$ cat config.mk
export PLATFORM = asap7
export DESIGN_NAME = logic_unit_arbiter
export DESIGN_NICKNAME = d
export VERILOG_FILES = /design/src/rtl/logic_unit_arbiter.sv
export SDC_FILE = /design/constraint.sdc
export NUM_CORES = 1
export LEC_CHECK = 0
export CORE_UTILIZATION = 60
export CORNER = BC
export CTS_CLUSTER_SIZE = 20
export DETAILED_ROUTE_END_ITERATION = 10
export DONT_BUFFER_PORTS = 1
export MAX_ROUTING_LAYER = M5
export PLACE_DENSITY = 0.88
export SYNTH_ARGS = -nofsm -noshare
export SYNTH_HDL_FRONTEND = slang
export SYNTH_SLANG_ARGS = --single-unit
$ cat constraint.sdc
# times in ps, capacitances in fF
create_clock -name clk -period 285 [get_ports clk]
set_clock_uncertainty 10 [all_clocks]
set_input_delay 28.5 -clock clk [delete_from_list [all_inputs] [get_ports clk]]
set_output_delay 28.5 -clock clk [all_outputs]
set_load 1 [all_outputs]
$ cat src/rtl/logic_unit_arbiter.sv
// Round-robin arbiter sharing one 32-bit bitwise logic unit between NREQ requesters,
// with a one-entry registered result stage (valid/ready) tagged by requester id.
module logic_unit_arbiter #(
    parameter int unsigned NREQ = 2,
    parameter int unsigned IDW  = 1
) (
    input  logic                 clk,
    input  logic                 rst,
    input  logic [NREQ-1:0]      req_valid,
    output logic [NREQ-1:0]      req_ready,
    input  logic [32*NREQ-1:0]   req_a,
    input  logic [32*NREQ-1:0]   req_b,
    input  logic [4*NREQ-1:0]    req_func,
    output logic                 res_valid,
    input  logic                 res_ready,
    output logic [31:0]          res_data,
    output logic [IDW-1:0]       res_id,
    output logic [7:0]           busy_cnt
);

    localparam int unsigned DW  = 32;
    localparam int unsigned FW  = 4;
    localparam int unsigned CW  = 8;
    localparam logic [CW-1:0] CNT_MAX = '1;

    logic            res_valid_q, res_valid_d;
    logic [DW-1:0]   res_data_q,  res_data_d;
    logic [IDW-1:0]  res_id_q,    res_id_d;
    logic [IDW-1:0]  rr_ptr_q,    rr_ptr_d;
    logic [CW-1:0]   busy_cnt_q,  busy_cnt_d;

    logic            slot_free;
    logic            gnt_found;
    logic            grant;
    logic [IDW-1:0]  gnt_idx;
    logic [IDW-1:0]  cand;
    logic [DW-1:0]   op_a;
    logic [DW-1:0]   op_b;
    logic [2:0]      op_sel;
    logic [DW-1:0]   op_res;

    // Bitwise logic unit; only func[3:1] selects the operation.
    function automatic logic [DW-1:0] logic_unit(input logic [DW-1:0] a,
                                                 input logic [DW-1:0] b,
                                                 input logic [2:0]    sel);
        logic [DW-1:0] r;
        unique case (sel)
            3'b000:  r = ~(a | b);
            3'b011:  r = a ^ b;
            3'b100:  r = a & b;
            3'b111:  r = a | b;
            default: r = a;
        endcase
        return r;
    endfunction

    // Round-robin search starting at rr_ptr; grant only when the result slot can take it.
    always_comb begin
        gnt_found = 1'b0;
        gnt_idx   = '0;
        cand      = '0;
        for (int unsigned k = 0; k < NREQ; k++) begin
            cand = IDW'((32'(rr_ptr_q) + k) % NREQ);
            if (!gnt_found && req_valid[cand]) begin
                gnt_found = 1'b1;
                gnt_idx   = cand;
            end
        end
    end

    assign slot_free = !res_valid_q || res_ready;
    assign grant     = !rst && slot_free && gnt_found;

    always_comb begin
        req_ready = '0;
        if (grant) begin
            req_ready[gnt_idx] = 1'b1;
        end
    end

    assign op_a   = req_a[32'(gnt_idx)*DW +: DW];
    assign op_b   = req_b[32'(gnt_idx)*DW +: DW];
    assign op_sel = req_func[32'(gnt_idx)*FW + 1 +: 3];
    assign op_res = logic_unit(op_a, op_b, op_sel);

    // Next state of the result stage, pointer and stall counter.
    always_comb begin
        res_valid_d = res_valid_q && !res_ready;
        res_data_d  = res_data_q;
        res_id_d    = res_id_q;
        rr_ptr_d    = rr_ptr_q;
        busy_cnt_d  = busy_cnt_q;
        if (grant) begin
            res_valid_d = 1'b1;
            res_data_d  = op_res;
            res_id_d    = gnt_idx;
            rr_ptr_d    = IDW'((32'(gnt_idx) + 32'd1) % NREQ);
        end
        if ((|req_valid) && !grant && (busy_cnt_q != CNT_MAX)) begin
            busy_cnt_d = busy_cnt_q + CW'(1);
        end
    end

    always_ff @(posedge clk) begin
        if (rst) begin
            res_valid_q <= 1'b0;
            res_data_q  <= '0;
            res_id_q    <= '0;
            rr_ptr_q    <= '0;
            busy_cnt_q  <= '0;
        end else begin
            res_valid_q <= res_valid_d;
            res_data_q  <= res_data_d;
            res_id_q    <= res_id_d;
            rr_ptr_q    <= rr_ptr_d;
            busy_cnt_q  <= busy_cnt_d;
        end
    end

    assign res_valid = res_valid_q;
    assign res_data  = res_data_q;
    assign res_id    = res_id_q;
    assign busy_cnt  = busy_cnt_q;

endmodule

==> flow_summary_export.csv, run 1 <==
group,metric,value,unit
run_status,status,"finished clean",
critical_path,cp-start-kind,"flip-flop",
critical_path,cp_max_fo,65,
route,drc,0,
final_layout,syn_to_final_growth,-0.532,%
hold_path,hold_path.class,"input pin to flip-flop",
placement,gp_congestion,0.625,
logic_synthesis,yosys.area.top_type_share,13.1,%
floorplanning,rows,46,
critical_path,worst_r2r_startpoint,"rr_ptr_q",
critical_path,crit_buf_inv,1,
grt,track_usage,17.3,%
critical_path,r2r_slack,24,ps
logic_synthesis,avgSynthCellArea,0.105,um^2
floorplanning,ios,185,
timing,finalHoldViolations,0,
placement,post-place-ws,23.1,ps
route,routedWlPerCell,2.59,um
critical_path,critical_path_depth,4,
critical_path,worstSetupPathType,"flip-flop to output pin",
power_and_ir_drop,p_leak,55.8,nW
final_layout,fillCellCount,831,
final_layout,final_nets,1000,
grt,grt_pass1_vias,7769,
critical_path,crit_slowest_cell,"DFFHQNx1",
logic_synthesis,synth_nets,1050,
route,routed_wl,2470,um
grt,grt_max_degree,104,
floorplanning,start_util,61.3,%
critical_path,worstPathCellList,"NAND2x2 -> AND2x4 -> BUFx6f -> NOR2x1",
timing,tightest_slew,172,ps
floorplanning,die-area,214,um^2
critical_path,r2r_end,"res_data[17]",
floorplanning,die_h,14.6,um
clock_tree,cts_root_buf,"BUFx4",
critical_path,cpPeakStageDelay,56,ps
floorplanning,die_x,14.6,um
route,avgViaCountPerCell,9.11,
clock_tree,h-tree-depth,2,
logic_synthesis,yosys-top-cells-area,"DFFHQNx1 (13%), AO21x1 (12%), AND3x1 (9.2%), OAI21x1 (8.0%), OA31x2 (7.3%)",
logic_synthesis,yosysTopAreaCell,"DFFHQNx1",
critical_path,crit_arrival,239,ps
placement,io_buffers,0,
final_layout,drive_gt1_share,26.4,%
clock_tree,cts.sinks,43,
final_layout,antenna_cells,0,
timing,relSlewSlack,46.3,%
timing,maxSlewViolCount,0,
timing,tns,0,ps
critical_path,worstPathRequired,247,ps
logic_synthesis,ys_seq_area_share,13.1,%
run,max_cap_violations,0,
grt,grt_overflow,0,
final_layout,mostFrequentLayoutCells,"AO21x1 (132), INVx1 (108), AND3x1 (101)",
logic_synthesis,synth_cell_types,29,
logic_synthesis,syn_area,95.8,um^2
timing,setup_viol_count_final,0,
placement,dp_hpwl,1610,um
clock_tree,clk_path_buf_depth,2,
clock_tree,cts_made_buffers,5,
logic_synthesis,synthCells,909,
clock_tree,clk_latency,44,ps
route,firstDrtPassIters,4,
power_and_ir_drop,powerDensity,9560,nW/um^2
clock_tree,clk_pin_slew,24,ps
hold_path,min-delay-start,"req_a[15]",
critical_path,reg2reg_depth,5,
route,num_vias,8674,
critical_path,path_delay_family,"simple AND/OR/NAND/NOR gates",
critical_path,endpoint,"req_ready[0]",
timing,rsz0062_at_grt,"no",
route,ant_nets,0,
timing,fin_crit_sh,97.2,%
logic_synthesis,yosysWarnings,1,
power_and_ir_drop,ir_drop,4.47,mV
floorplanning,core-area,156,um^2
grt,grt_first_pass_wirelength,3780,um
final_layout,final_common_cell,"AO21x1",
timing,fin_ws,8.00,ps
critical_path,end_kind,"output pin",
logic_synthesis,ys_seq_elements,43,
clock_tree,cts_tree,"done",
timing,whs,0.796,ps
timing,final.min_clock_period,277,ps
critical_path,worstSetupStartpoint,"rr_ptr_q",
timing,max_freq,3610,MHz
route,first_iter_violations,395,
through the flow:
step           cells  area, um^2  util [%]  power, mW
2_1_floorplan    909        95.8         -      0.718
3_3_place_gp     928        93.0      59.5      0.712
3_5_place_dp     928        93.0      59.5      0.717
4_1_cts          944        94.7      60.6      0.908
5_1_grt          952        95.3      61.0      0.937
6_report         952        95.3      61.0      0.911
cells by family after synthesis:
logic type / Yosys count / synth area share (%)
xor+xnor: 2 / 0.335
simple gates: 289 / 28.2
buf+inv: 202 / 13.0
flops: 43 / 13.1
compound gates: 373 / 45.4
report_power, final:
| part | leakage, nW | total, mW | internal [mW] | switching (mW) |
|---|---|---|---|---|
| Combinational | 48.0 | 0.435 | 0.224 | 0.211 |
| Clock | 1.00 | 0.189 | 0.0949 | 0.0941 |
| Sequential | 6.78 | 0.288 | 0.264 | 0.0236 |
| Total | 55.8 | 0.911 | 0.583 | 0.328 |
flip-flops by register name (all words and copies together), names as in the netlist:
signal     count
rr_ptr_q       1
res_id         1
busy_cnt       8
res_valid      1
res_data      32
Yosys cell counts (all sizes together):
library cell  number
AND2              38
AND3             101
AND4              33
AO21             133
AO221             33
AOI21             34
AOI211             3
BUF               93
DFFHQN            43
INV              109
NAND2              4
NOR2               7
OA21              36
OA211             35
OA31              32
OAI21             66
OAI22              1
OR2               35
OR3                4
OR4               66
OR5                1
XNOR2              2
worst reg2reg max path: stages (launching register included):
cell and delay [ps]:
DFFHQNx1 56, AND2x4 33, OR5x1 41, OAI21x1 42, AO221x1 52, OA31x2 20
area by class of cell:
type	instances	area, um^2	share of cell area [%]
Clock buffer	6	0.948	0.994
Clock inverter	2	0.204	0.214
Inverter	109	4.78	5.02
Multi-Input combinational cell	664	70.9	74.4
Sequential cell	43	12.5	13.2
Tap cell	92	2.68	2.82
Timing Repair Buffer	36	3.27	3.43
routing by layer:
layer	track usage (%)	routed length, um	share of wire, %	vias to the layer above
M7	-	0	0	-
M6	-	0	0	0
M5	3.88	137	5.6	0
M4	5.01	435	18	124
M3	27.2	1160	47	928
M2	28.7	737	30	4382
M1	-	-	-	3240
worst min path at each step:
stage,endpoint,slack [ps],depth (start not counted)
6_report,res_data[15],0.8,3
5_1_grt,res_data[26],0.2,3
4_1_cts,res_data[24],0.1,3
3_5_place_dp,res_valid,22,1
3_3_place_gp,res_valid,21,1
2_1_floorplan,res_valid,24,2
what timing repair did:
item	4_1_cts	5_1_grt
setup buffers	0	0
endpoints found under the hold margin	36	8
gates resized for setup	0	0
setup endpoints to repair	0	0
hold buffers	8	8
No activity file was read; power rests on OpenSTA's default activity.
==> inputs of run 2 (changes only) <==
ABC_AREA = 1   (was unset)
==> flow_summary_export.csv, run 2 <==
group,metric,value,unit
clock_tree,postCtsResizedCells,0,
final_layout,syn_to_final_growth,1.59,%
critical_path,worst_r2r_startpoint,"rr_ptr_q",
timing,final.min_clock_period,257,ps
run_status,status,"finished clean",
final_layout,layout.cells.non_filler,1084,
clock_tree,cts_tree,"done",
hold_path,hold_path.class,"input pin to flip-flop",
clock_tree,cts.sinks,43,
timing,maxSlewViolCount,0,
critical_path,worstSetupStartpoint,"rr_ptr_q",
logic_synthesis,yosys-top-cells-area,"NAND2x1 (17%), NAND3x1 (15%), AOI21x1 (15%), DFFHQNx1 (12%), NOR2x1 (12%)",
clock_tree,h-tree-depth,2,
placement,post-place-ws,29.9,ps
critical_path,crit_arrival,281,ps
critical_path,worstSetupPathType,"flip-flop to flip-flop",
timing,fin_crit_sh,90.2,%
logic_synthesis,yosys.area.top_type_share,16.9,%
final_layout,antenna_cells,0,
final_layout,fillCellCount,914,
clock_tree,cts_made_buffers,5,
logic_synthesis,ys_seq_area_share,12.2,%
route,first_iter_violations,87,
route,drc,0,
timing,setup_viol_count_final,0,
timing,relSlewSlack,52.4,%
logic_synthesis,avgSynthCellArea,0.102,um^2
logic_synthesis,synthCells,1011,
logic_synthesis,yosysTopAreaCell,"NAND2x1",
timing,rsz0062_at_grt,"no",
logic_synthesis,yosys.cell_count.top_type,"INVx1",
final_layout,fin_util,61.8,%
logic_synthesis,synth_cell_types,24,
final_layout,largest_reg_flops,32,
final_layout,drive_gt1_share,9.31,%
timing,tns,0,ps
logic_synthesis,synth_flop_cell,"DFFHQNx1",
final_layout,mostFrequentLayoutCells,"INVx1 (210), NAND2x1 (199), NOR2x1 (137)",
logic_synthesis,async_reset_ff_share,0,%
timing,finalHoldViolations,0,
grt,grt_first_pass_wirelength,3340,um
route,avgViaCountPerCell,6.89,
clock_tree,clk_pin_slew,21,ps
route,routed_wl,2070,um
critical_path,cp-start-kind,"flip-flop",
grt,grt_overflow,0,
final_layout,final_common_cell,"INVx1",
run,max_cap_violations,0,
clock_tree,clk_path_buf_depth,2,
timing,tightest_slew,152,ps
floorplanning,die_x,15.1,um
critical_path,worstPathRequired,309,ps
route,num_vias,7472,
final_layout,final_nets,1129,
timing,max_freq,3890,MHz
floorplanning,ios,185,
placement,io_buffers,0,
power_and_ir_drop,p_leak,59.2,nW
power_and_ir_drop,powerDensity,9760,nW/um^2
floorplanning,die-area,228,um^2
hold_path,min-delay-start,"rst",
placement,dp_cells,1073,
grt,grt_max_degree,70,
route,ant_nets,0,
critical_path,end_kind,"flip-flop",
logic_synthesis,synthTopCellsByCount,"INVx1 (211), NAND2x1 (199), NOR2x1 (137), AOI21x1 (131), NAND3x1 (98)",
placement,gp_congestion,0.610,
logic_synthesis,syn_area,103,um^2
route,routedWlPerCell,1.91,um
floorplanning,core-area,169,um^2
clock_tree,cts_root_buf,"BUFx4",
floorplanning,start_util,60.8,%
critical_path,r2r_slack,28,ps
route,firstDrtPassIters,4,
placement,dp_hpwl,1650,um
power_and_ir_drop,ir_drop,3.48,mV
route,drt-m2-wl,733,um
route,m4_length,185,um
grt,grt_pass1_vias,7252,
critical_path,cp_max_fo,27,
logic_synthesis,yosysWarnings,1,
clock_tree,clk_latency,44,ps
route,routed-wl-m3,1010,um
logic_synthesis,synth_nets,1152,
floorplanning,die_h,15.1,um
logic_synthesis,ys_seq_elements,43,
grt,track_usage,14.4,%
timing,fin_ws,27.9,ps
floorplanning,rows,48,
[run 2: changes by cell type after synthesis, sizes merged, moves of 98 or more]
| cell | change |
|---|---|
| NOR2 | +130 |
| INV | +105 |
| NAND2 | +198 |
| NAND3 | +98 |
| AND3 | -98 |
| AO21 | -129 |
[run 2: metrics by stage]
stage	power (mW)	hold slack, ps	area, um^2
floorplan	0.868	30.4	103
global placement	0.890	19.7	104
detailed placement	0.899	20.2	104
CTS	1.02	4.53	105
global route	1.06	5.19	105
finish	1.02	3.34	105
[run 2: what timing repair did]
| action | CTS | global route |
|---|---|---|
| setup buffers | 0 | 0 |
| hold buffers | 4 | 0 |
| hold endpoints to repair | 41 | 0 |
[run 2: cells by family (layout without fill, tap and decap cells)]
kind of cell	Yosys count	in the layout	synth area share (%)
simple gates	450	450	45.3
buf+inv	274	251	14.4
compound gates	243	243	27.9
flops	43	43	12.2
xor+xnor	1	1	0.156
[run 2: report_power, final]
part | leakage, nW | internal, mW | switching, mW | total [mW]
registers | 6.77 | 0.267 | 0.0191 | 0.287
logic | 52.0 | 0.204 | 0.405 | 0.609
clock network | 0.473 | 0.0487 | 0.0770 | 0.126
[run 2: critical path: stages (launching register included)]
cell	delay, ps
DFFHQNx1	49
NAND2x2	27
NAND2x2	12
INVx2	10
NAND2x1	10
NAND2x2	14
BUFx6f	29
AND2x2	23
BUFx3	29
AOI21x1	13
AOI21x1	9
[run 2: final timing paths]
kind | cells past startpoint | end
min reg2reg | 1 | busy_cnt[6]
max reg2reg | 10 | res_data[2]
min | 3 | rr_ptr_q
max | 10 | res_data[2]
[run 2: layout make-up]
class | count | area (um^2) | area share, %
clock buffers | 6 | 0.583 | 0.557
clock inverters | 1 | 0.0729 | 0.0697
inverters | 214 | 9.46 | 9.04
multi-input cells | 694 | 75.6 | 72.3
flip-flops and latches | 43 | 12.5 | 12.0
well taps | 96 | 2.80 | 2.68
repair buffers | 30 | 3.56 | 3.40
[run 2: layer usage]
metal  global-route usage (%)  vias to the layer above  part of all wire [%]
M3                       22.7                      421                    49
M1                          -                     3093                     -
M4                       2.30                      122                   8.9
M7                          -                        -                     0
M5                       4.38                        0                   6.7
M6                          -                        0                     0
M2                       24.1                     3836                    35
==> inputs of run 3 (changes only) <==
CORE_UTILIZATION = 59   (was 60)
PLACE_DENSITY = 0.9   (was 0.88)
clock period = 220 ps   (was 285 ps; I/O delays follow)
==> flow_summary_export.csv, run 3 (same netlist as run 2, synthesis figures left out) <==
group,metric,value,unit
timing,fin_ws,-11.2,ps
final_layout,largest_reg_flops,32,
clock_tree,clk_pin_slew,22,ps
clock_tree,cts.sinks,43,
timing,maxSlewViolCount,0,
placement,dp_hpwl,1880,um
critical_path,worstSetupStartpoint,"rr_ptr_q",
power_and_ir_drop,switching_share,47.6,%
floorplanning,core-area,171,um^2
final_layout,fillCellCount,766,
placement,post-place-ws,-7.83,ps
power_and_ir_drop,p_clk_share,11.6,%
critical_path,cp_max_fo,8,
critical_path,end_kind,"flip-flop",
critical_path,worstPathCellList,"BUFx3 -> AND2x4 -> OAI21x1 -> BUFx3 -> AOI22x1 -> BUFx6f -> BUFx12f -> AOI21x1 -> NOR2x1 -> NOR2x1 -> AOI21x1",
clock_tree,cts_tree,"done",
power_and_ir_drop,seq_power_share,24.8,%
power_and_ir_drop,p_leak,74.9,nW
critical_path,cp-start-kind,"flip-flop",
critical_path,cpPeakStageDelay,47,ps
power_and_ir_drop,p_comb_share,63.6,%
grt,track_usage,16.5,%
placement,place_area,114,um^2
grt,grt_overflow,0,
final_layout,syn_to_final_growth,16.8,%
hold_path,holdPathStages,6,
timing,whs,0.00635,ps
timing,finalHoldViolations,0,
critical_path,reg2reg_depth,11,
run,max_cap_violations,0,
timing,max_freq,4330,MHz
final_layout,final_nets,1280,
final_layout,layout.cells.non_filler,1236,
clock_tree,h-tree-depth,2,
final_layout,final_common_cell,"INVx1",
grt,use_m3,27.8,%
route,num_vias,8494,
final_layout,multi_input_area,77.0,um^2
critical_path,worstPathRequired,246,ps
run_status,status,"complete, but fails checks",
clock_tree,cts_root_buf,"BUFx4",
hold_path,min-delay-start,"req_a[26]",
grt,grt_first_pass_wirelength,3840,um
placement,gp_congestion,0.613,
timing,final.min_clock_period,231,ps
critical_path,worst_r2r_startpoint,"rr_ptr_q",
route,routedWlPerCell,1.99,um
route,firstDrtPassIters,4,
route,avgViaCountPerCell,6.87,
run_status,violations,"negative setup slack",
floorplanning,die_h,15.2,um
power_and_ir_drop,p_switching,0.713,mW
final_layout,antenna_cells,0,
floorplanning,die-area,231,um^2
timing,rsz0062_at_grt,"yes",
power_and_ir_drop,ir_drop,3.74,mV
placement,dp_cells,1179,
timing,tightest_slew,124,ps
grt,grtUsagem2,26.4,%
timing,fin_crit_sh,105,%
final_layout,seq_area,12.5,um^2
final_layout,drive_gt1_share,22.9,%
clock_tree,clk_path_buf_depth,2,
final_layout,fin_util,70.5,%
clock_tree,cts_made_buffers,5,
timing,setup_viol_count_final,32,
final_layout,mostFrequentLayoutCells,"INVx1 (210), NAND2x1 (188), NOR2x1 (136)",
clock_tree,clk_latency,44,ps
critical_path,crit_arrival,257,ps
floorplanning,start_util,60.3,%
final_layout,stdcell_area,120,um^2
grt,busiest_layer,"M3",
route,drc,0,
timing,relSlewSlack,61.2,%
grt,grt_pass1_vias,8265,
grt,grt_max_degree,70,
route,first_iter_violations,107,
hold_path,hold_path.class,"input pin to flip-flop",
critical_path,worstSetupPathType,"flip-flop to flip-flop",
grt,grt_use_m4,2.04,%
floorplanning,rows,48,
power_and_ir_drop,intPower,0.786,mW
route,routed_wl,2460,um
route,ant_nets,0,
floorplanning,ios,185,
power_and_ir_drop,powerDensity,12500,nW/um^2
critical_path,crit_slowest_cell,"DFFHQNx1",
placement,io_buffers,0,
floorplanning,die_x,15.2,um
run 3: cell type report:
type                    instances  area share, %
repair buffers                181           14.8
clock inverters                 2          0.121
flip-flops and latches         43           10.4
well taps                      96           2.33
multi-input cells             694           64.0
inverters                     214           7.86
clock buffers                   6          0.485
run 3: final timing paths:
| path | endpoint | slack, ps |
|---|---|---|
| setup / recovery | res_data[21] | -11 |
| hold / removal | res_data[26] | 0.006 |
| setup reg to reg | res_data[21] | -11 |
| hold reg to reg | busy_cnt[6] | 36 |
run 3: worst max-delay path: cells and delay by family (launching register included):
kind                   cells  cell delay (ps)
DFF                        1               47
and+or+nand+nor            3               36
AOI/OAI and AO/OA          4               45
buffers and inverters      4               74
run 3: repair_timing:
action / in CTS / in global routing
setup buffers: 8 / 2
pin swaps: 34 / 46
hold buffers: 37 / 0
hold endpoints to repair: 43 / 0
cloned: 2 / 0
setup endpoints to repair: 32 / 34
gates resized for setup: 16 / 16
run 3: per-stage QoR:
stage / setup TNS [ps] / power [mW]
final: -249 / 1.50
after global routing: -436 / 1.55
after CTS: -73.1 / 1.47
after detailed placement: -177 / 1.25
after global placement: -112 / 1.24
after floorplan: 0 / 1.12
run 3: power groups by stage:
stage | registers, mW | logic (mW) | clock network [mW]
3_3_place_gp | 0.382 | 0.857 | 0
6_report | 0.371 | 0.954 | 0.174
3_5_place_dp | 0.381 | 0.872 | 0
2_1_floorplan | 0.376 | 0.748 | 0
5_1_grt | 0.373 | 0.994 | 0.183
4_1_cts | 0.371 | 0.926 | 0.173
run 3: routing by layer:
| metal | routed length, um | up-vias |
|---|---|---|
| M7 | 0 | - |
| M6 | 0 | 0 |
| M5 | 176 | 0 |
| M4 | 234 | 154 |
| M3 | 1260 | 568 |
| M2 | 790 | 4381 |
| M1 | - | 3391 |
